Note: the PDK is modified. The flow below ran on ASAP7 with modified .lib files, in which the cells' delays, pin capacitances and power were randomly rescaled. The results are therefore not those of the original ASAP7. The other PDK files (.lef, .gds, wire RC) are unchanged.

## src/rtl/div8_shift_pkg.sv

```systemverilog
// Shared arithmetic-unit definitions: state encoding, default operand width
// and the packing of the 2*WIDTH result bus used by both mult8 and the divider.
package div8_shift_pkg;

    // Default operand width of the arithmetic unit.
    localparam int DEF_WIDTH = 8;

    // Three-state sequencer encoding, common with mult8.
    typedef enum logic [1:0] {
        IDLE = 2'd0,
        RUN  = 2'd1,
        DONE = 2'd2
    } state_e;

    // Result bus field positions for the default width: {remainder, quotient}.
    localparam int REM_MSB = 2 * DEF_WIDTH - 1;
    localparam int REM_LSB = DEF_WIDTH;
    localparam int QUO_MSB = DEF_WIDTH - 1;
    localparam int QUO_LSB = 0;

endpackage

```

## src/rtl/div8_shift_if.sv

```systemverilog
// Request/result bundle of the divider. The requester drives start and the
// operands; the divider returns the packed result and its status flags.
interface div8_shift_if
    import div8_shift_pkg::*;
#(
    parameter int WIDTH = DEF_WIDTH
);

    logic                   start;
    logic [WIDTH-1:0]       ina;
    logic [WIDTH-1:0]       inb;
    logic [2*WIDTH-1:0]     out;
    logic                   busy;
    logic                   done;
    logic                   dbz;

    modport master (
        output start, ina, inb,
        input  out, busy, done, dbz
    );

    modport slave (
        input  start, ina, inb,
        output out, busy, done, dbz
    );

endinterface

```

## src/rtl/div8_shift_div_step.sv

```systemverilog
// One restoring-division iteration: shift the next dividend bit into the
// partial remainder, trial-subtract the divisor and emit the quotient bit.
module div8_shift_div_step
    import div8_shift_pkg::*;
#(
    parameter int WIDTH = DEF_WIDTH
) (
    input  logic [WIDTH-1:0] r_i,
    input  logic             q_msb_i,
    input  logic [WIDTH-1:0] d_i,
    output logic [WIDTH-1:0] r_o,
    output logic             q_bit_o
);

    logic [WIDTH:0] r_shift;

    // Shift, compare and conditionally subtract. The incoming remainder is
    // always below the divisor, so it fits WIDTH bits; only the shifted value
    // needs the extra bit, and the difference again fits WIDTH bits, so the
    // modular WIDTH-bit subtraction is exact.
    always_comb begin
        r_shift = {r_i, q_msb_i};
        q_bit_o = (r_shift >= {1'b0, d_i});
        if (q_bit_o) begin
            r_o = r_shift[WIDTH-1:0] - d_i;
        end else begin
            r_o = r_shift[WIDTH-1:0];
        end
    end

endmodule

```

## src/rtl/div8_shift.sv

```systemverilog
// Sequential restoring unsigned divider. Produces one quotient bit per clock
// over WIDTH cycles and returns {remainder, quotient} on the shared result bus.
// A zero divisor short-circuits to DONE with dbz set and {dividend, all ones}.
module div8_shift
    import div8_shift_pkg::*;
#(
    parameter int WIDTH = DEF_WIDTH
) (
    input  logic          clk,
    input  logic          sig,
    div8_shift_if.slave   bus
);

    localparam int CNT_W = $clog2(WIDTH + 1);

    state_e             state_q, state_d;
    logic [CNT_W-1:0]   cnt_q, cnt_d;
    logic [WIDTH-1:0]   r_q, r_d;
    logic [WIDTH-1:0]   q_q, q_d;
    logic [WIDTH-1:0]   d_q, d_d;
    logic [2*WIDTH-1:0] out_q, out_d;
    logic               dbz_q, dbz_d;

    logic [WIDTH-1:0]   step_r;
    logic               step_q;

    div8_shift_div_step #(
        .WIDTH   (WIDTH)
    ) u_step (
        .r_i     (r_q),
        .q_msb_i (q_q[WIDTH-1]),
        .d_i     (d_q),
        .r_o     (step_r),
        .q_bit_o (step_q)
    );

    // Next-state and datapath update; every register holds unless its state acts.
    always_comb begin
        state_d = state_q;
        cnt_d   = cnt_q;
        r_d     = r_q;
        q_d     = q_q;
        d_d     = d_q;
        out_d   = out_q;
        dbz_d   = dbz_q;

        case (state_q)
            IDLE: begin
                if (bus.start) begin
                    if (bus.inb != '0) begin
                        d_d     = bus.inb;
                        q_d     = bus.ina;
                        r_d     = '0;
                        cnt_d   = CNT_W'(WIDTH);
                        dbz_d   = 1'b0;
                        state_d = RUN;
                    end else begin
                        out_d   = {bus.ina, {WIDTH{1'b1}}};
                        dbz_d   = 1'b1;
                        state_d = DONE;
                    end
                end
            end
            RUN: begin
                r_d   = step_r;
                q_d   = {q_q[WIDTH-2:0], step_q};
                cnt_d = cnt_q - CNT_W'(1);
                // Last iteration: publish the freshly computed pair directly.
                if (cnt_q == CNT_W'(1)) begin
                    out_d   = {step_r, q_d};
                    state_d = DONE;
                end
            end
            DONE: begin
                state_d = IDLE;
            end
            default: begin
                state_d = IDLE;
            end
        endcase
    end

    // State and datapath registers; sig clears everything and wins over start.
    always_ff @(posedge clk) begin
        if (sig) begin
            state_q <= IDLE;
            cnt_q   <= '0;
            r_q     <= '0;
            q_q     <= '0;
            d_q     <= '0;
            out_q   <= '0;
            dbz_q   <= 1'b0;
        end else begin
            state_q <= state_d;
            cnt_q   <= cnt_d;
            r_q     <= r_d;
            q_q     <= q_d;
            d_q     <= d_d;
            out_q   <= out_d;
            dbz_q   <= dbz_d;
        end
    end

    assign bus.out  = out_q;
    assign bus.dbz  = dbz_q;
    assign bus.busy = (state_q != IDLE);
    assign bus.done = (state_q == DONE);

endmodule

```

## src/flat_wrapper.sv

```systemverilog
// flat-port wrapper written by rule: the top's interface ports become plain ports
module div8_shift_flat import div8_shift_pkg::*;
#(
    parameter int WIDTH = DEF_WIDTH
)
  (clk, sig, bus_start, bus_ina, bus_inb, bus_out, bus_busy, bus_done, bus_dbz);
  div8_shift_if #(.WIDTH(WIDTH)) bus_i ();
  input  logic clk;
  input  logic sig;
  input wire logic [$bits(bus_i.start)-1:0] bus_start;
  input wire logic [$bits(bus_i.ina)-1:0] bus_ina;
  input wire logic [$bits(bus_i.inb)-1:0] bus_inb;
  output wire logic [$bits(bus_i.out)-1:0] bus_out;
  output wire logic [$bits(bus_i.busy)-1:0] bus_busy;
  output wire logic [$bits(bus_i.done)-1:0] bus_done;
  output wire logic [$bits(bus_i.dbz)-1:0] bus_dbz;
  assign bus_i.start = bus_start;
  assign bus_i.ina = bus_ina;
  assign bus_i.inb = bus_inb;
  assign bus_out = bus_i.out;
  assign bus_busy = bus_i.busy;
  assign bus_done = bus_i.done;
  assign bus_dbz = bus_i.dbz;
  div8_shift #(.WIDTH(WIDTH)) u_core (.clk(clk), .sig(sig), .bus(bus_i));
endmodule
```

## config.mk

```make
export PLATFORM = asap7
export DESIGN_NAME = div8_shift_flat
export DESIGN_NICKNAME = d
export VERILOG_FILES = /design/src/rtl/div8_shift_pkg.sv /design/src/rtl/div8_shift_if.sv /design/src/rtl/div8_shift_div_step.sv /design/src/rtl/div8_shift.sv /design/src/flat_wrapper.sv
export SDC_FILE = /design/constraint.sdc
export NUM_CORES = 1
export LEC_CHECK = 0
export BC_NLDM_LIB_FILES = /design/modified/asap7sc7p5t_AO_RVT_FF_nldm_211120.lib /design/modified/asap7sc7p5t_INVBUF_RVT_FF_nldm_220122.lib /design/modified/asap7sc7p5t_OA_RVT_FF_nldm_211120.lib /design/modified/asap7sc7p5t_SIMPLE_RVT_FF_nldm_211120.lib /design/modified/asap7sc7p5t_SEQ_RVT_FF_nldm_220123.lib
export BUFFER_PORTS_ARGS = -buffer_cell BUFx2_ASAP7_75t_R
export CORE_MARGIN = 2.5
export CORE_UTILIZATION = 35
export CORNER = BC
export DETAILED_ROUTE_END_ITERATION = 7
export HOLD_SLACK_MARGIN = 15.0
export PLACE_DENSITY = 0.6
export SYNTH_ARGS = -nofsm -noshare
export SYNTH_HDL_FRONTEND = slang
export SYNTH_HIERARCHICAL = 1
export SYNTH_MINIMUM_KEEP_SIZE = 0
export SYNTH_SLANG_ARGS = --single-unit
```

## constraint.sdc

```tcl
# times in ps, capacitances in fF
create_clock -name clk -period 530 [get_ports clk]
set_clock_uncertainty 15 [all_clocks]
set_input_delay 79.5 -clock clk [delete_from_list [all_inputs] [get_ports clk]]
set_output_delay 79.5 -clock clk [all_outputs]
set_load 1 [all_outputs]
```

## asap7_excerpts/config.mk

```make
# Some lines of asap7/config.mk
# The design's config.mk overrides what is set with ?=.
export DONT_USE_CELLS          = *x1p*_ASAP7* *xp*_ASAP7*
export DONT_USE_CELLS          += SDF* ICG*
export IO_PLACER_H             ?= M4
export IO_PLACER_V             ?= M5
export PLACE_DENSITY ?= 0.60
export MIN_ROUTING_LAYER       ?= M2
export MIN_CLK_ROUTING_LAYER   ?= M4
export MAX_ROUTING_LAYER       ?= M7
```

## asap7_excerpts/tech.lef

```lef
# Some lines of asap7/lef/asap7_tech_1x_201209.lef
LAYER M2
  TYPE ROUTING ;
  DIRECTION HORIZONTAL ;
  WIDTH 0.018 ;
  PITCH 0.045 0.036 ;
END M2
LAYER M3
  TYPE ROUTING ;
  DIRECTION VERTICAL ;
  PITCH 0.036 ;
  WIDTH 0.018 ;
END M3
LAYER M4
  TYPE ROUTING ;
  DIRECTION HORIZONTAL ;
  PITCH 0.048 ;
  WIDTH 0.024 ;
END M4
LAYER M5
  TYPE ROUTING ;
  DIRECTION VERTICAL ;
  PITCH 0.048 ;
  WIDTH 0.024 ;
END M5
LAYER M6
  TYPE ROUTING ;
  DIRECTION HORIZONTAL ;
  PITCH 0.064 ;
  WIDTH 0.032 ;
END M6
LAYER M7
  TYPE ROUTING ;
  DIRECTION VERTICAL ;
  PITCH 0.064 ;
  WIDTH 0.032 ;
  TYPE ROUTING ;
  DIRECTION VERTICAL ;
END M7
# Some lines of asap7/lef/asap7sc7p5t_28_R_1x_220121a.lef
SITE asap7sc7p5t
  CLASS CORE ;
  SIZE 0.054 BY 0.270 ;
END asap7sc7p5t
```

## asap7_excerpts/setRC.tcl

```tcl
# Some lines of asap7/setRC.tcl
# Resistance in kohm and capacitance in fF, per um of wire. Final timing uses extracted values instead.
set_layer_rc -layer M2 -resistance 4.62311E-02 -capacitance 1.84542E-01
set_layer_rc -layer M3 -resistance 3.63251E-02 -capacitance 1.53955E-01
set_layer_rc -layer M4 -resistance 2.03083E-02 -capacitance 1.89434E-01
set_layer_rc -layer M5 -resistance 1.93005E-02 -capacitance 1.71593E-01
set_layer_rc -layer M6 -resistance 1.18619E-02 -capacitance 1.76146E-01
set_layer_rc -layer M7 -resistance 1.25311E-02 -capacitance 1.47030E-01
set_wire_rc -signal -resistance 3.23151E-02 -capacitance 1.73323E-01
set_wire_rc -clock -resistance 5.13971E-02 -capacitance 1.44549E-01
```

## asap7_excerpts/modified/cells.lib

```liberty
/* Modified .lib (not the original ASAP7 values) */
/* Excerpt of the modified library that the flow read. It holds, for a selection of cell families,
   the type with the most total area after synthesis of run 1. Some cells of the worst setup path
   after layout of run 1 are included. Some of that path's arcs have their delay table, with only
   the index points near the path's slews and loads. The other tables are samples, cut to their
   first index points. All files have the units and conditions of the first. Other cells, attributes
   and tables are omitted. */
/* /design/modified/asap7sc7p5t_AO_RVT_FF_nldm_211120.lib (modified) */
library (asap7sc7p5t_AO_RVT_FF_nldm_211120) {
  delay_model : table_lookup;
  capacitive_load_unit (1,ff);
  leakage_power_unit : "1pW";
  time_unit : "1ps";
  voltage_unit : "1V";
  nom_voltage : 0.77;
  lu_table_template (delay_template_7x7_x1) {
    variable_1 : input_net_transition;
    variable_2 : total_output_net_capacitance;
  }
  cell (AOI21x1_ASAP7_75t_R) {
    area : 0.11664;
    leakage_power () {
      value : 73.5213;
    }
    pin (Y) {
      direction : output;
      function : "(!A1 * !B) + (!A2 * !B)";
      timing () {
        related_pin : "A1";
        timing_sense : negative_unate;
        timing_type : combinational;
        cell_rise (delay_template_7x7_x1) {
          index_1 ("5, 10");
          index_2 ("0.36, 0.72, 1.44");
          values ( \
            "4.41642, 5.18323, 6.64427", \
            "5.11218, 5.96464, 7.45099" \
          );
        }
      }
    }
    pin (A1) {
      direction : input;
      capacitance : 1.06622;
    }
    pin (A2) {
      direction : input;
      capacitance : 0.937202;
    }
    pin (B) {
      direction : input;
      capacitance : 1.06779;
    }
  }
}
/* /design/modified/asap7sc7p5t_INVBUF_RVT_FF_nldm_220122.lib (modified) */
library (asap7sc7p5t_INVBUF_RVT_FF_nldm_211120) {
  lu_table_template (delay_template_7x7_x1) {
    variable_1 : input_net_transition;
    variable_2 : total_output_net_capacitance;
  }
  power_lut_template (power_template_7x7_x1) {
    variable_1 : input_transition_time;
    variable_2 : total_output_net_capacitance;
  }
  cell (BUFx2_ASAP7_75t_R) {
    area : 0.0729;
    leakage_power () {
      value : 146.994;
    }
    pin (Y) {
      direction : output;
      function : "A";
      timing () {
        related_pin : "A";
        timing_sense : positive_unate;
        timing_type : combinational;
        cell_fall (delay_template_7x7_x1) {
          index_1 ("5, 10");
          index_2 ("1.44, 2.88");
          values ( \
            "7.23335, 8.42697", \
            "8.11782, 9.31235" \
          );
        }
      }
    }
    pin (A) {
      direction : input;
      capacitance : 0.398159;
    }
  }
  cell (INVx1_ASAP7_75t_R) {
    area : 0.04374;
    leakage_power () {
      value : 26.093;
    }
    pin (Y) {
      direction : output;
      function : "!A";
      timing () {
        related_pin : "A";
        timing_sense : negative_unate;
        timing_type : combinational;
        cell_fall (delay_template_7x7_x1) {
          index_1 ("40, 80");
          index_2 ("5.76, 11.52, 23.04");
          values ( \
            "18.5299, 27.8167, 45.8808", \
            "24.2263, 36.0638, 54.4794" \
          );
        }
      }
      internal_power () {
        related_pin : "A";
        rise_power (power_template_7x7_x1) {
          index_1 ("5, 10");
          index_2 ("0.72, 1.44, 2.88");
          values ( \
            "0.156114, 0.160783, 0.164614", \
            "0.150311, 0.153121, 0.155965" \
          );
        }
      }
    }
    pin (A) {
      direction : input;
      capacitance : 0.574321;
    }
  }
}
/* /design/modified/asap7sc7p5t_OA_RVT_FF_nldm_211120.lib (modified) */
library (asap7sc7p5t_OA_RVT_FF_nldm_211120) {
  lu_table_template (delay_template_7x7_x1) {
    variable_1 : input_net_transition;
    variable_2 : total_output_net_capacitance;
  }
  cell (OA211x2_ASAP7_75t_R) {
    area : 0.11664;
    leakage_power () {
      value : 182.384;
    }
    pin (Y) {
      direction : output;
      function : "(A1 * B * C) + (A2 * B * C)";
      timing () {
        related_pin : "A1";
        timing_sense : positive_unate;
        timing_type : combinational;
        cell_rise (delay_template_7x7_x1) {
          index_1 ("5, 10");
          index_2 ("1.44, 2.88");
          values ( \
            "16.4551, 18.907", \
            "17.6619, 20.0324" \
          );
        }
      }
    }
    pin (A1) {
      direction : input;
      capacitance : 0.378816;
    }
    pin (A2) {
      direction : input;
      capacitance : 0.399293;
    }
    pin (B) {
      direction : input;
      capacitance : 0.305912;
    }
    pin (C) {
      direction : input;
      capacitance : 0.313083;
    }
  }
}
/* /design/modified/asap7sc7p5t_SIMPLE_RVT_FF_nldm_211120.lib (modified) */
library (asap7sc7p5t_SIMPLE_RVT_FF_nldm_250407) {
  lu_table_template (delay_template_7x7) {
    variable_1 : input_net_transition;
    variable_2 : total_output_net_capacitance;
  }
  power_lut_template (power_template_7x7) {
    variable_1 : input_transition_time;
    variable_2 : total_output_net_capacitance;
  }
  cell (AND2x2_ASAP7_75t_R) {
    area : 0.08748;
    pin (Y) {
      direction : output;
      function : "(A * B)";
      timing () {
        related_pin : "A";
        timing_sense : positive_unate;
        timing_type : combinational;
        cell_fall (delay_template_7x7) {
          index_1 ("20, 40");
          index_2 ("1.44, 2.88");
          values ( \
            "19.2212, 21.4109", \
            "24.3292, 26.6154" \
          );
        }
      }
    }
    pin (A) {
      direction : input;
      capacitance : 0.588148;
    }
    pin (B) {
      direction : input;
      capacitance : 0.600091;
    }
  }
  cell (AND4x1_ASAP7_75t_R) {
    area : 0.10206;
    cell_leakage_power : 60.2405;
    leakage_power () {
      value : 60.2405;
    }
    pin (Y) {
      direction : output;
      function : "(A * B * C * D)";
    }
    pin (A) {
      direction : input;
      capacitance : 0.683894;
    }
    pin (B) {
      direction : input;
      capacitance : 0.638413;
    }
    pin (C) {
      direction : input;
      capacitance : 0.636595;
    }
    pin (D) {
      direction : input;
      capacitance : 0.655258;
    }
  }
  cell (MAJx2_ASAP7_75t_R) {
    area : 0.13122;
    cell_leakage_power : 121.792;
    leakage_power () {
      value : 121.792;
    }
    pin (Y) {
      direction : output;
      function : "(A * B) + (A * C) + (B * C)";
      timing () {
        related_pin : "A";
        timing_sense : positive_unate;
        timing_type : combinational;
        cell_rise (delay_template_7x7) {
          index_1 ("5, 10");
          index_2 ("1.44, 2.88");
          values ( \
            "11.5546, 13.3423", \
            "12.5588, 14.3437" \
          );
        }
      }
    }
    pin (A) {
      direction : input;
      capacitance : 0.541273;
    }
    pin (B) {
      direction : input;
      capacitance : 1.02557;
    }
    pin (C) {
      direction : input;
      capacitance : 0.883189;
    }
  }
  cell (NAND2x1_ASAP7_75t_R) {
    area : 0.08748;
    cell_leakage_power : 62.7996;
    leakage_power () {
      value : 62.7996;
    }
    pin (Y) {
      direction : output;
      function : "(!A) + (!B)";
      timing () {
        related_pin : "A";
        timing_sense : negative_unate;
        timing_type : combinational;
        cell_rise (delay_template_7x7) {
          index_1 ("5, 10, 20");
          index_2 ("0.72, 1.44");
          values ( \
            "7.91004, 9.95234", \
            "9.58186, 11.6364", \
            "12.5402, 14.9847" \
          );
        }
      }
      internal_power () {
        related_pin : "B";
        rise_power (power_template_7x7) {
          index_1 ("5, 10, 20");
          index_2 ("0.72, 1.44");
          values ( \
            "0.269352, 0.294488", \
            "0.245665, 0.267473", \
            "0.237291, 0.250337" \
          );
        }
      }
    }
    pin (A) {
      direction : input;
      capacitance : 0.830815;
    }
    pin (B) {
      direction : input;
      capacitance : 0.832023;
    }
  }
  cell (NOR2x1_ASAP7_75t_R) {
    area : 0.08748;
    cell_leakage_power : 64.2221;
    leakage_power () {
      value : 64.2221;
    }
    pin (Y) {
      direction : output;
      function : "(!A * !B)";
      timing () {
        related_pin : "A";
        timing_sense : negative_unate;
        timing_type : combinational;
        cell_rise (delay_template_7x7) {
          index_1 ("5, 10");
          index_2 ("0.72, 1.44, 2.88");
          values ( \
            "4.87375, 6.23068, 8.88466", \
            "5.74918, 7.14942, 9.81667" \
          );
        }
      }
    }
    pin (A) {
      direction : input;
      capacitance : 0.795291;
    }
    pin (B) {
      direction : input;
      capacitance : 0.806059;
    }
  }
  cell (OR3x1_ASAP7_75t_R) {
    area : 0.08748;
    cell_leakage_power : 109.938;
    leakage_power () {
      value : 109.938;
    }
    pin (Y) {
      direction : output;
      function : "(A) + (B) + (C)";
      timing () {
        related_pin : "A";
        timing_sense : positive_unate;
        timing_type : combinational;
        cell_rise (delay_template_7x7) {
          index_1 ("5, 10, 20");
          index_2 ("0.72, 1.44, 2.88");
          values ( \
            "10.385, 12.5487, 16.6044", \
            "11.8479, 14.0144, 18.0779", \
            "13.8461, 16.0439, 20.163" \
          );
        }
      }
    }
    pin (A) {
      direction : input;
      capacitance : 0.483734;
    }
    pin (B) {
      direction : input;
      capacitance : 0.453758;
    }
    pin (C) {
      direction : input;
      capacitance : 0.478238;
    }
  }
  cell (XNOR2x2_ASAP7_75t_R) {
    area : 0.16038;
    cell_leakage_power : 209.936;
    leakage_power () {
      value : 209.936;
    }
    pin (Y) {
      direction : output;
      function : "(A * B) + (!A * !B)";
      timing () {
        related_pin : "A";
        timing_sense : non_unate;
        timing_type : combinational;
        cell_rise (delay_template_7x7) {
          index_1 ("5, 10, 20");
          index_2 ("1.44, 2.88, 5.76");
          values ( \
            "13.0632, 14.4917, 17.0563", \
            "13.7911, 15.223, 17.785", \
            "15.0651, 16.4952, 19.0638" \
          );
        }
      }
    }
    pin (A) {
      direction : input;
      capacitance : 0.85497;
    }
    pin (B) {
      direction : input;
      capacitance : 0.801329;
    }
  }
}
/* /design/modified/asap7sc7p5t_SEQ_RVT_FF_nldm_220123.lib (modified) */
library (asap7sc7p5t_SEQ_RVT_FF_nldm_220123) {
  lu_table_template (delay_template_7x7) {
    variable_1 : input_net_transition;
    variable_2 : total_output_net_capacitance;
  }
  power_lut_template (passive_power_template_7x1) {
    variable_1 : input_transition_time;
  }
  cell (DFFHQNx1_ASAP7_75t_R) {
    area : 0.2916;
    leakage_power () {
      value : 191.386;
    }
    pin (QN) {
      direction : output;
      function : "IQN";
      timing () {
        related_pin : "CLK";
        timing_sense : non_unate;
        timing_type : rising_edge;
        cell_rise (delay_template_7x7) {
          index_1 ("10, 20");
          index_2 ("11.52, 23.04, 46.08");
          values ( \
            "51.1937, 73.6859, 118.299", \
            "53.0919, 75.591, 120.211" \
          );
        }
      }
    }
    pin (CLK) {
      direction : input;
      capacitance : 0.401948;
      internal_power () {
        when : "(!D * !QN)";
        fall_power (passive_power_template_7x1) {
          index_1 ("5, 10, 20");
          values ( \
            "0.802932, 0.796451, 0.790682" \
          );
        }
      }
    }
    pin (D) {
      direction : input;
      capacitance : 0.478439;
    }
    ff (IQN,IQNN) {
      clocked_on : "CLK";
      next_state : "!D";
    }
  }
}
```

Results with the modified .lib:
-- Word level (Yosys, flattened, before mapping)
Index checks and enable logic that the tools add are counted.
- add/subtract/negate cells: 2
- order comparisons: 1
- equal/unequal tests: 7
- multiplexer cells: 19
- reduce and logical (&&, ||, !) cells: 9
- operator list (cell ; count):
    two-way mux 16 bit ; 3
    two-way mux 8 bit ; 5
    case mux 16 bit (2 select lines) ; 1
    case mux 8 bit (2 select lines) ; 2
    >= comparator 9 x 8 -> 1 bit ; 1
    two-way mux 4 bit ; 2
    case mux 4 bit (2 select lines) ; 1
    nonzero test 8 bit ; 1
    subtractor 8 bit ; 1
    two-way mux 2 bit ; 3
    AND reduction 3 bit ; 2
    == test 4 x 1 -> 1 bit (second input constant) ; 1
    inequality test 2 x 1 -> 1 bit (second input constant) ; 2
    inequality test 2 bit (second input constant) ; 2
    case mux 2 bit (2 select lines) ; 1
    AND reduction 2 bit ; 2
    AND reduction 4 bit ; 1
    nonzero test 2 bit ; 2
    subtractor 4 x 1 -> 4 bit (second input constant) ; 1
    == test 2 x 1 -> 1 bit (second input constant) ; 1
    == test 2 bit (second input constant) ; 1
    logical NOT 2 bit ; 1
    two-way mux 1 bit ; 1
- register bits after elaboration: 47
- input bits: 19
- output and inout bits: 19
- word-level logic and storage cells: 45

-- Longest topological paths before layout
Gate-level depths: netlist of run 1.
- depth in word-level cells: 4
- gate-level depth with buffers: 11
- gate-level depth less buffers: 11

-- By module
Netlist of run 1, hierarchy kept.
- by module, submodules not included (module ; instances ; cells an instance ; area each (sq um) ; sequential area each (sq um)):
    div8_shift ; 1 ; 268 ; 34.686 ; 13.705
    div8_shift_div_step ; 1 ; 88 ; 9.769 ; 0.000

-- Worst setup path before layout of run 1
OpenSTA, ideal clock, no wires.
- kind: input -> register
- start: input bus_inb[2]
- end: register u_core.r_q[3]
- arrival: 172.8 ps
- setup slack: 331.0 ps
- cell stages on the path: 6
- path through: OR4x1 > OA211x2 > BUFx6f > BUFx12f > OR3x1 > AOI21x1
- longest elaborated chain between the ends: 3
- RTL lines (element ; line ; RTL):
    start: declaration ; flat_wrapper.sv:12 ; input wire logic [$bits(bus_i.inb)-1:0] bus_inb;
    nonzero test 8 bit ; div8_shift.sv:50 ; if (bus.inb != '0) begin
    inequality test 2 x 1 -> 1 bit (no line) ; n/a ;
    AND reduction 3 bit (no line) ; n/a ;
    end signal: assignment ; div8_shift.sv:96 ; r_q <= r_d;
    end: declaration ; div8_shift.sv:18 ; logic [WIDTH-1:0] r_q, r_d;
Every way passes these cells.
A chain may end at the register's enable or synchronous reset.

-- Final worst setup path of run 1
- start: register u_core.state_q[1]
- end: output bus_done
- longest elaborated chain between the ends: 1
- RTL lines (element ; line ; RTL):
    start: declaration ; div8_shift.sv:16 ; state_e state_q, state_d;
    start signal: assignment ; div8_shift.sv:94 ; state_q <= state_d;
    == test 2 bit ; div8_shift.sv:107 ; assign bus.done = (state_q == DONE);
    end: declaration ; flat_wrapper.sv:15 ; output wire logic [$bits(bus_i.done)-1:0] bus_done;
Every way passes these cells.

-- Use of the excerpt's cells after synthesis of run 1
- instances and area (library cell ; count ; total area (sq um)):
    DFFHQNx1 ; 47 ; 13.705
    NAND2x1 ; 29 ; 2.537
    INVx1 ; 57 ; 2.493
    OA211x2 ; 21 ; 2.449
    AOI21x1 ; 18 ; 2.100
    XNOR2x2 ; 12 ; 1.925
    BUFx2 ; 26 ; 1.895
    NOR2x1 ; 12 ; 1.050
    OR3x1 ; 12 ; 1.050
    AND4x1 ; 10 ; 1.021
    AND2x2 ; 11 ; 0.962
    MAJx2 ; 4 ; 0.525
    types not in the excerpt (22) ; 97 ; 12.743
    all cells ; 356 ; 44.454

-- Cell delays on the worst setup path of the routed design of run 1
Extracted parasitics: loads include the wires, and delays are computed at the effective capacitance, not at the whole load.
- kind: register -> output
- clock arrival at the launching flip-flop: 21.8 ps
- arc by arc (library cell ; arc ; edge in and out ; input wire delay (ps) ; input transition (ps) ; load capacitance (fF) ; arc delay (ps) ; arrival at the output (ps)):
    DFFHQNx1 ; CLK to QN ; rise to rise ; 0.0 ; 10.2 ; 13.39 ; 54.1 ; 75.9
    INVx1 ; A to Y ; rise to fall ; 1.3 ; 66.2 ; 6.77 ; 23.8 ; 101.0
    AND2x2 ; A to Y ; fall to fall ; 1.0 ; 33.1 ; 0.81 ; 21.6 ; 123.6
    BUFx2 ; A to Y ; fall to fall ; 0.1 ; 6.8 ; 1.36 ; 7.4 ; 131.1
- arrival: 131.2 ps
- data required time: 435.5 ps
- setup slack: 304.3 ps

Results with the modified .lib:
==> results of run 1 <==
[area by class of cell]
cell class / count / area (um^2)
clock buffers: 5 / 0.510
clock inverters: 3 / 0.233
fillers: 630 / 73.3
inverters: 57 / 2.49
multi-input cells: 213 / 24.5
flip-flops and latches: 47 / 13.7
well taps: 80 / 2.33
repair buffers: 51 / 3.72
[final timing paths]
kind / to / slack [ps] / startpoint
max: bus_done / 304 / u_core/state_q[1]
min reg2reg: u_core/bus.out[8] / 15 / u_core/bus.out[8]
max reg2reg: u_core/cnt_q[3] / 315 / u_core/state_q[0]
min: u_core/bus.out[8] / 15 / u_core/bus.out[8]
[per-stage QoR]
stage          setup WS (ps)  util (%)
2_1_floorplan            331         -
3_5_place_dp             302      37.9
6_report                 304      39.3
4_1_cts                  306      39.3
3_3_place_gp             305      37.9
5_1_grt                  299      39.3
[sequential cells by signal, indices dropped and copies added, names as in the netlist]
name,flops
u_core/state_q,2
u_core/bus.dbz,1
u_core/bus.out,16
u_core/d_q,8
u_core/cnt_q,4
u_core/r_q,8
u_core/q_q,8
[layout by cell type (no fill, tap or decap), types with 5 or more instances in the layout]
| cell type | instances |
|---|---|
| AND4x1 | 10 |
| NOR2x1 | 12 |
| AOI21x1 | 18 |
| AOI221x1 | 9 |
| AO21x1 | 23 |
| XNOR2x2 | 12 |
| NAND2x1 | 29 |
| OR3x1 | 12 |
| AOI211x1 | 8 |
| DFFHQNx1 | 47 |
| BUFx4 | 5 |
| OA21x2 | 11 |
| AND2x2 | 11 |
| BUFx2 | 51 |
| INVx1 | 57 |
| OA211x2 | 21 |
[repair_timing]
action	4_1_cts	5_1_grt
gates resized for setup	0	0
hold endpoints to repair	14	0
hold buffers	14	0
[critical path: stages (launching register included)]
cell	delay, ps
DFFHQNx1	54
INVx1	24
AND2x2	22
BUFx2	7
[per-layer routing]
layer	vias up	global-route usage [%]	part of all wire, %
M6	0	0	0
M7	-	0	0
M4	19	2.05	10
M3	124	6.42	41
M1	1221	-	-
M5	0	1.00	2.7
M2	1550	9.45	46
[report_power, final]
group / leakage (nW) / total, mW / internal, mW / switching [mW]
sequential: 9.70 / 0.181 / 0.170 / 0.0105
combinational: 25.0 / 0.145 / 0.0863 / 0.0587
clock: 0.774 / 0.0715 / 0.0325 / 0.0390
total: 35.5 / 0.397 / 0.289 / 0.108
[logic make-up (layout without fill, tap and decap cells)]
| group | count (synthesis) | in the layout | synth area share (%) |
|---|---|---|---|
| buffers and inverters | 96 | 116 | 14.1 |
| AND/OR/NAND/NOR | 90 | 90 | 19.0 |
| adder cells (fa/ha/maj) | 5 | 5 | 1.64 |
| XOR/XNOR | 14 | 14 | 5.12 |
| AO/OA/AOI/OAI | 104 | 104 | 29.3 |
| flip-flops | 47 | 47 | 30.8 |
==> flow_summary.toml, run 1 <==
[sta]
period_needed_ps = 226
finalMaxSlewViolations = 0
fmax_ghz = 4.43
timing.hold.ws_ps = 14.8
setup_viol = 0
rsz0062_at_grt = "false"
worst_pin_slew_ps = 110
hold_violations = 0
slew_headroom_pct = 65.8
fin_setup_tns_ps = 0
post-route-period-util_pct = 42.6

[power]
powerDensity_nw_per_um2 = 8370
power.total_mw = 0.397
p_leak_nw = 35.5
vdd_ir_drop_max_v = 0.00232

[yosys]
synth_area_leaders = "DFFHQNx1 31%, NAND2x1 5.7%, INVx1 5.6%"
ys_warn_count = 34
synth_ff_type = "DFFHQNx1"
synth_most_common_cell = "INVx1"
syn_inst = 356
synth_nets = 376
yosysSeqAreaShare_pct = 30.8
ys_types = 34
yosys.area.top_type = "DFFHQNx1"
syn_area_um2 = 44.5
avgSynthCellArea_um2 = 0.125
async_flop_share_pct = 0
yosys_register_bits = 47
netlist.area_leader.share_pct = 30.8
synth_common_cells = "57 x INVx1, 47 x DFFHQNx1, 29 x NAND2x1, 26 x BUFx2, 23 x AO21x1"

[detailed_routing]
wirelength_um = 829
wire_per_inst_um = 1.82
m2_length_um = 381
route.m3.wl_um = 342
viasPerCell = 6.39
drc = 0
wl_m4_um = 84
antenna_left = 0
drt-initial-drc-count = 72
firstDrtPassIters = 3
num_vias = 2914

[placed_design]
gp_congestion = 0.536
place_hpwl_um = 643
dp_cells = 434
place_area_um2 = 45.7
portBuffers = 37

[cts]
cts_setup_buffers = 0
cts.sinks = 47
cts_max_path_buffers = 2
cts_tree = "built"
cts.root.buffer_cell = "BUFx4"
path_clk_slew_ps = 10
clock_latency_ps = 22
h-tree-depth = 2
cts_inserted_buffers = 5

[min_path]
hold_path_depth = 1
min-delay-path-class = "flop to flop"

[die]
die_area_um2 = 265
start_util_pct = 36.8
io_pins = 38
die_y_um = 16.3
fp.coreArea_um2 = 121
rows = 40
die_x_um = 16.3

[cells_and_area]
drive_above_1_share_pct = 33.5
syn_to_final_growth_pct = 6.76
antenna_cells = 0
final_cells = 456
fin_area_um2 = 47.5
final_nets = 395

[worst_setup_path]
crit_type = "flop to output pin"
end_kind = "output pin"
required_ps = 436
start_kind = "flop"
cp.arrival_ps = 131
cp_max_fo = 16
reg2reg_depth = 4

[global_route]
gr-usage-all-layers_pct = 3.85
grt_start_max_net_pins = 42
grt_pass1_wl_um = 1350
grt_overflow = 0
grt_pass1_vias = 2765

[run]
drv_cap = 0

[status]
status = "complete, no violations"
(Power assumes the default switching activity.)
==> run 2: changes to the inputs <==
--- a/config.mk
+++ b/config.mk
@@ -5,6 +5,7 @@
 export SDC_FILE = /design/constraint.sdc
 export NUM_CORES = 1
 export LEC_CHECK = 0
+export ABC_AREA = 1
 export BC_NLDM_LIB_FILES = /design/modified/asap7sc7p5t_AO_RVT_FF_nldm_211120.lib /design/modified/asap7sc7p5t_INVBUF_RVT_FF_nldm_220122.lib /design/modified/asap7sc7p5t_OA_RVT_FF_nldm_211120.lib /design/modified/asap7sc7p5t_SIMPLE_RVT_FF_nldm_211120.lib /design/modified/asap7sc7p5t_SEQ_RVT_FF_nldm_220123.lib
 export BUFFER_PORTS_ARGS = -buffer_cell BUFx2_ASAP7_75t_R
 export CORE_MARGIN = 2.5
@@ -12,7 +13,7 @@
 export CORNER = BC
 export DETAILED_ROUTE_END_ITERATION = 7
 export HOLD_SLACK_MARGIN = 15.0
-export PLACE_DENSITY = 0.6
+export PLACE_DENSITY = 0.62
 export SYNTH_ARGS = -nofsm -noshare
 export SYNTH_HDL_FRONTEND = slang
 export SYNTH_HIERARCHICAL = 1
==> constraint.sdc (replaced) <==
# times in ps, capacitances in fF
create_clock -name clk -period 190 [get_ports clk]
set_clock_uncertainty 15 [all_clocks]
set_input_delay 28.5 -clock clk [delete_from_list [all_inputs] [get_ports clk]]
set_output_delay 28.5 -clock clk [all_outputs]
set_load 1 [all_outputs]
Results with the modified .lib:
==> flow_summary.toml, run 2 <==
[worst_setup_path]
slowest_stage = "DFFHQNx1"
start_kind = "flop"
reg2reg_depth = 14
reg2reg_slack_ps = 19
critPathBufInv = 3
reg2reg_from = "u_core/r_q[1]"
r2r_end = "u_core/r_q[2]"
path_delay_family = "simple AND/OR/NAND/NOR gates"
path_common_cell = "NOR2x1"
cp.depth = 14
required_ps = 190
cp_max_fo = 9
critPathLaunch = "u_core/r_q[1]"
end_kind = "flop"
critPathMaxStageDelay_ps = 25
cp_cell_sequence = "INVx1, INVx1, NOR2x1, NOR2x1, NOR2x1, AOI21x1, OAI21x1, NOR2x2, INVx6, NOR2x1, NOR2x2, AND2x2, AOI21x1, NOR2x1"
crit_type = "flop to flop"
cp.arrival_ps = 172
crit_end = "u_core/r_q[2]"

[detailed_routing]
num_vias = 3081
antenna_left = 0
wire_per_inst_um = 1.52
drc = 0
firstDrtPassIters = 3
drt-initial-drc-count = 29
wirelength_um = 878
viasPerCell = 5.32

[cts]
cts_tree = "built"
cts.sinks = 47
postCtsHoldBufs = 38
ctsResizeCount = 0
cts.root.buffer_cell = "BUFx4"
path_clk_slew_ps = 10
cts_setup_buffers = 0
h-tree-depth = 2
clock_latency_ps = 22
cts_inserted_buffers = 5
cts_max_path_buffers = 2

[placed_design]
gp_congestion = 0.526
place_area_um2 = 53.5
portBuffers = 37
place_ws_ps = 17.3
place_hpwl_um = 690
dp_cells = 533

[sta]
fin_setup_tns_ps = 0
timing.hold.ws_ps = 15.9
finalMaxSlewViolations = 0
setup_viol = 0
slew_headroom_pct = 79.7
fmax_ghz = 5.84
hold_violations = 0
period_needed_ps = 171
rsz0062_at_grt = "false"
setup_ws_ps = 18.8
post-route-period-util_pct = 90.1
worst_pin_slew_ps = 64.9

[status]
status = "complete, no violations"

[yosys]
synth_most_common_cell = "NOR2x1"
ys_types = 24
yosysSeqAreaShare_pct = 27.8
synth_ff_type = "DFFHQNx1"
syn_area_um2 = 49.3
yosys_register_bits = 47
synth_nets = 441
ys_warn_count = 34
syn_inst = 421
async_flop_share_pct = 0
yosys.area.top_type = "DFFHQNx1"
synth_area_leaders = "DFFHQNx1 28%, NOR2x1 17%, NOR2x2 10%"
avgSynthCellArea_um2 = 0.117
netlist.area_leader.share_pct = 27.8
synth_common_cells = "95 x NOR2x1, 82 x INVx1, 47 x DFFHQNx1, 37 x OAI21x1, 34 x NOR2x2"

[global_route]
grt_pass1_vias = 3067
grt_start_max_net_pins = 35
grt_pass1_wl_um = 1470
grt_overflow = 0
gr-usage-all-layers_pct = 4.00

[cells_and_area]
final_nets = 512
largest_reg_flops = 16
drive_above_1_share_pct = 32.3
antenna_cells = 0
final_cells = 579
fin_area_um2 = 57.1
syn_to_final_growth_pct = 15.8
layout_common_cells = "95 x NOR2x1, 82 x INVx1, 75 x BUFx2, 47 x DFFHQNx1, 37 x OAI21x1"
mostFrequentLayoutCell = "NOR2x1"
utilization_pct = 41.6

[power]
p_leak_nw = 44.1
power.total_mw = 1.58
vdd_ir_drop_max_v = 0.00739
powerDensity_nw_per_um2 = 27600

[die]
rows = 43
die_y_um = 16.9
start_util_pct = 35.9
die_area_um2 = 285
io_pins = 38
die_x_um = 16.9
fp.coreArea_um2 = 137

[run]
drv_cap = 0

[min_path]
hold_path_depth = 6
min-delay-path-class = "input pin to flop"
-- run 2: changes by cell type after synthesis, sizes merged, moves of 12 or more --
cell,delta
NOR2,+117
OA211,-21
OAI21,+33
AOI21,+12
XOR2,+12
BUF,-24
OR3,-12
AO21,-15
INV,+32
-- run 2: logic make-up (layout without fill, tap and decap cells) --
family          count (synthesis)  count (layout)  share of synthesized area [%]
flops                          47              47                           27.8
compound gates                 83              83                           19.2
fa+ha+maj                       1               1                          0.414
buf+inv                       104             176                           11.2
simple gates                  170             170                           36.2
xor+xnor                       16              16                           5.23
-- run 2: worst register-to-register path: stages, from the launching register on --
cell	delay (ps)
DFFHQNx1	25
INVx1	10
INVx1	7
NOR2x1	7
NOR2x1	8
NOR2x1	8
AOI21x1	6
OAI21x1	14
NOR2x2	16
INVx6	9
NOR2x1	8
NOR2x2	6
AND2x2	15
AOI21x1	5
NOR2x1	5
-- run 2: layout make-up --
class                           instances  area, um^2
Clock inverter                          1      0.0875
Sequential cell                        47        13.7
Timing Repair Buffer                   79        5.93
Multi-Input combinational cell        270        30.1
Fill cell                             684        80.2
Inverter                               89        4.08
Clock buffer                            7       0.729
Tap cell                               86        2.51
-- run 2: how the worst min path moves through the flow --
| stage | slack [ps] | startpoint | end |
|---|---|---|---|
| 2_1_floorplan | 12 | u_core/bus.dbz | u_core/bus.dbz |
| 3_3_place_gp | 13 | u_core/bus.dbz | u_core/bus.dbz |
| 3_5_place_dp | 13 | u_core/bus.dbz | u_core/bus.dbz |
| 4_1_cts | 16 | bus_ina[4] | u_core/q_q[4] |
| 5_1_grt | 17 | bus_inb[6] | u_core/d_q[6] |
| 6_report | 16 | bus_ina[0] | u_core/bus.out[8] |
-- run 2: routing by layer --
layer	track usage (%)	up-vias	wire length, um
M7	0	-	0
M6	0	0	0
M5	1.01	0	20
M4	1.73	17	59
M3	7.53	60	408
M2	9.14	1611	389
M1	-	1393	-
-- run 2: power breakdown --
group / switching, mW / internal (mW) / total (mW)
Sequential: 0.0161 / 0.488 / 0.504
Clock: 0.106 / 0.118 / 0.224
Combinational: 0.426 / 0.426 / 0.852
==> run 3: changes to the inputs <==
--- a/config.mk
+++ b/config.mk
@@ -7,13 +7,13 @@
 export LEC_CHECK = 0
 export ABC_AREA = 1
 export BC_NLDM_LIB_FILES = /design/modified/asap7sc7p5t_AO_RVT_FF_nldm_211120.lib /design/modified/asap7sc7p5t_INVBUF_RVT_FF_nldm_220122.lib /design/modified/asap7sc7p5t_OA_RVT_FF_nldm_211120.lib /design/modified/asap7sc7p5t_SIMPLE_RVT_FF_nldm_211120.lib /design/modified/asap7sc7p5t_SEQ_RVT_FF_nldm_220123.lib
-export BUFFER_PORTS_ARGS = -buffer_cell BUFx2_ASAP7_75t_R
-export CORE_MARGIN = 2.5
+export CORE_MARGIN = 1
 export CORE_UTILIZATION = 35
 export CORNER = BC
 export DETAILED_ROUTE_END_ITERATION = 7
+export DONT_BUFFER_PORTS = 1
 export HOLD_SLACK_MARGIN = 15.0
-export PLACE_DENSITY = 0.62
+export PLACE_DENSITY = 0.53
 export SYNTH_ARGS = -nofsm -noshare
 export SYNTH_HDL_FRONTEND = slang
 export SYNTH_HIERARCHICAL = 1
Results with the modified .lib:
==> flow_summary.toml, run 3 (same netlist as run 2, synthesis figures left out) <==
[cells_and_area]
final_nets = 494
syn_to_final_growth_pct = 13.0
fin_area_um2 = 55.7
largest_reg_flops = 16
mostFrequentLayoutCell = "NOR2x1"
fill_cells = 732
utilization_pct = 40.6
drive_above_1_share_pct = 29.7
multi_input_comb_area_um2 = 30.1
antenna_cells = 0
layout_common_cells = "95 x NOR2x1, 82 x INVx1, 56 x BUFx2, 47 x DFFHQNx1, 37 x OAI21x1"
regArea_um2 = 13.7

[power]
power.total_mw = 1.56
vdd_ir_drop_max_v = 0.00763
powerDensity_nw_per_um2 = 28000
p_leak_nw = 42.3

[global_route]
gr-usage-all-layers_pct = 5.68
grt_overflow = 0
grt_start_max_net_pins = 23
grt_pass1_vias = 3015
grt_pass1_wl_um = 1390

[die]
die_area_um2 = 192
die_y_um = 13.9
rows = 43
start_util_pct = 35.9
fp.coreArea_um2 = 137
die_x_um = 13.9
io_pins = 38

[min_path]
min-delay-path-class = "input pin to flop"

[cts]
ctsResizeCount = 0
cts_max_path_buffers = 2
cts_inserted_buffers = 5
path_clk_slew_ps = 10
h-tree-depth = 2
cts_tree = "built"
cts.root.buffer_cell = "BUFx4"
cts.sinks = 47
clock_latency_ps = 22

[detailed_routing]
viasPerCell = 5.49
num_vias = 3080
drc = 0
firstDrtPassIters = 3
wire_per_inst_um = 1.48
antenna_left = 0
drt-initial-drc-count = 62
wirelength_um = 831

[sta]
fmax_ghz = 5.70
period_needed_ps = 175
finalMaxSlewViolations = 0
worst_pin_slew_ps = 64.3
setup_viol = 0
fin_setup_tns_ps = 0
rsz0062_at_grt = "false"
post-route-period-util_pct = 92.3
slew_headroom_pct = 79.9
timing.hold.ws_ps = 15.9
hold_violations = 0

[worst_setup_path]
critPathBufInv = 3
path_delay_family = "simple AND/OR/NAND/NOR gates"
start_kind = "flop"
required_ps = 192
cp_cell_sequence = "INVx1, XOR2x1, OAI21x1, AOI21x1, OAI21x1, NOR2x2, INVx6, NOR2x1, NOR2x2, AND2x2, AOI21x1, NOR2x1, BUFx2"
crit_type = "flop to flop"
critPathMaxStageDelay_ps = 26
cp_max_fo = 9
slowest_stage = "DFFHQNx1"
end_kind = "flop"
cp.arrival_ps = 178

[placed_design]
portBuffers = 0
place_hpwl_um = 632
place_area_um2 = 50.9
gp_congestion = 0.531

[status]
status = "complete, no violations"

[run]
drv_cap = 0
==> run 3: cell count changes in the layout (fill, tap and decap cells not counted) <==
cell,previous run,this run
BUFx6f,2,1
INVx4,2,1
BUFx2,75,56
BUFx4f,1,0
BUFx4,6,7
BUFx3,2,4
INVx2,5,6
==> run 3: where the power goes <==
group / switching [mW] / internal (mW)
clock network: 0.103 / 0.116
logic: 0.421 / 0.414
registers: 0.0158 / 0.488
total: 0.540 / 1.02
==> run 3: path summary, 6_finish.rpt <==
| check | to | slack, ps | startpoint | cells past startpoint |
|---|---|---|---|---|
| worst min register to register | u_core/r_q[7] | 16 | u_core/r_q[7] | 3 |
| worst max register to register | u_core/r_q[5] | 15 | u_core/r_q[3] | 13 |
| worst max-delay path | u_core/r_q[5] | 15 | u_core/r_q[3] | 13 |
| worst min-delay path | u_core/d_q[4] | 16 | bus_inb[4] | 6 |
==> run 3: layout make-up <==
type / instances / area share [%]
Multi-Input combinational cell: 270 / 54.0
Sequential cell: 47 / 24.6
Timing Repair Buffer: 61 / 8.22
Inverter: 89 / 7.33
Tap cell: 86 / 4.50
Clock buffer: 7 / 1.28
Clock inverter: 1 / 0.105
==> run 3: through the flow <==
step,cells,setup slack (ps)
after detailed placement,497,16.4
after CTS,561,15.1
after global placement,497,18.0
after global routing,561,6.54
final,561,14.7
after floorplan,421,27.4
==> run 3: per-layer routing <==
metal / up-vias / global-route usage [%] / routed length (um)
M7: - / 0 / 0
M6: 0 / 0 / 0
M5: 0 / 1.58 / 24
M4: 23 / 2.11 / 42
M3: 65 / 10.9 / 388
M2: 1634 / 13.2 / 375
M1: 1358 / - / -
==> run 3: worst min-delay path, cell delays in order <==
cell,delay (ps)
BUFx2,6
BUFx2,6
OAI21x1,5
BUFx2,6
NOR2x1,3
BUFx2,6
==> run 3: timing repair <==
item / in CTS / in global routing
setup buffers: 0 / 0
hold endpoints to repair: 37 / 0
hold buffers: 56 / 0
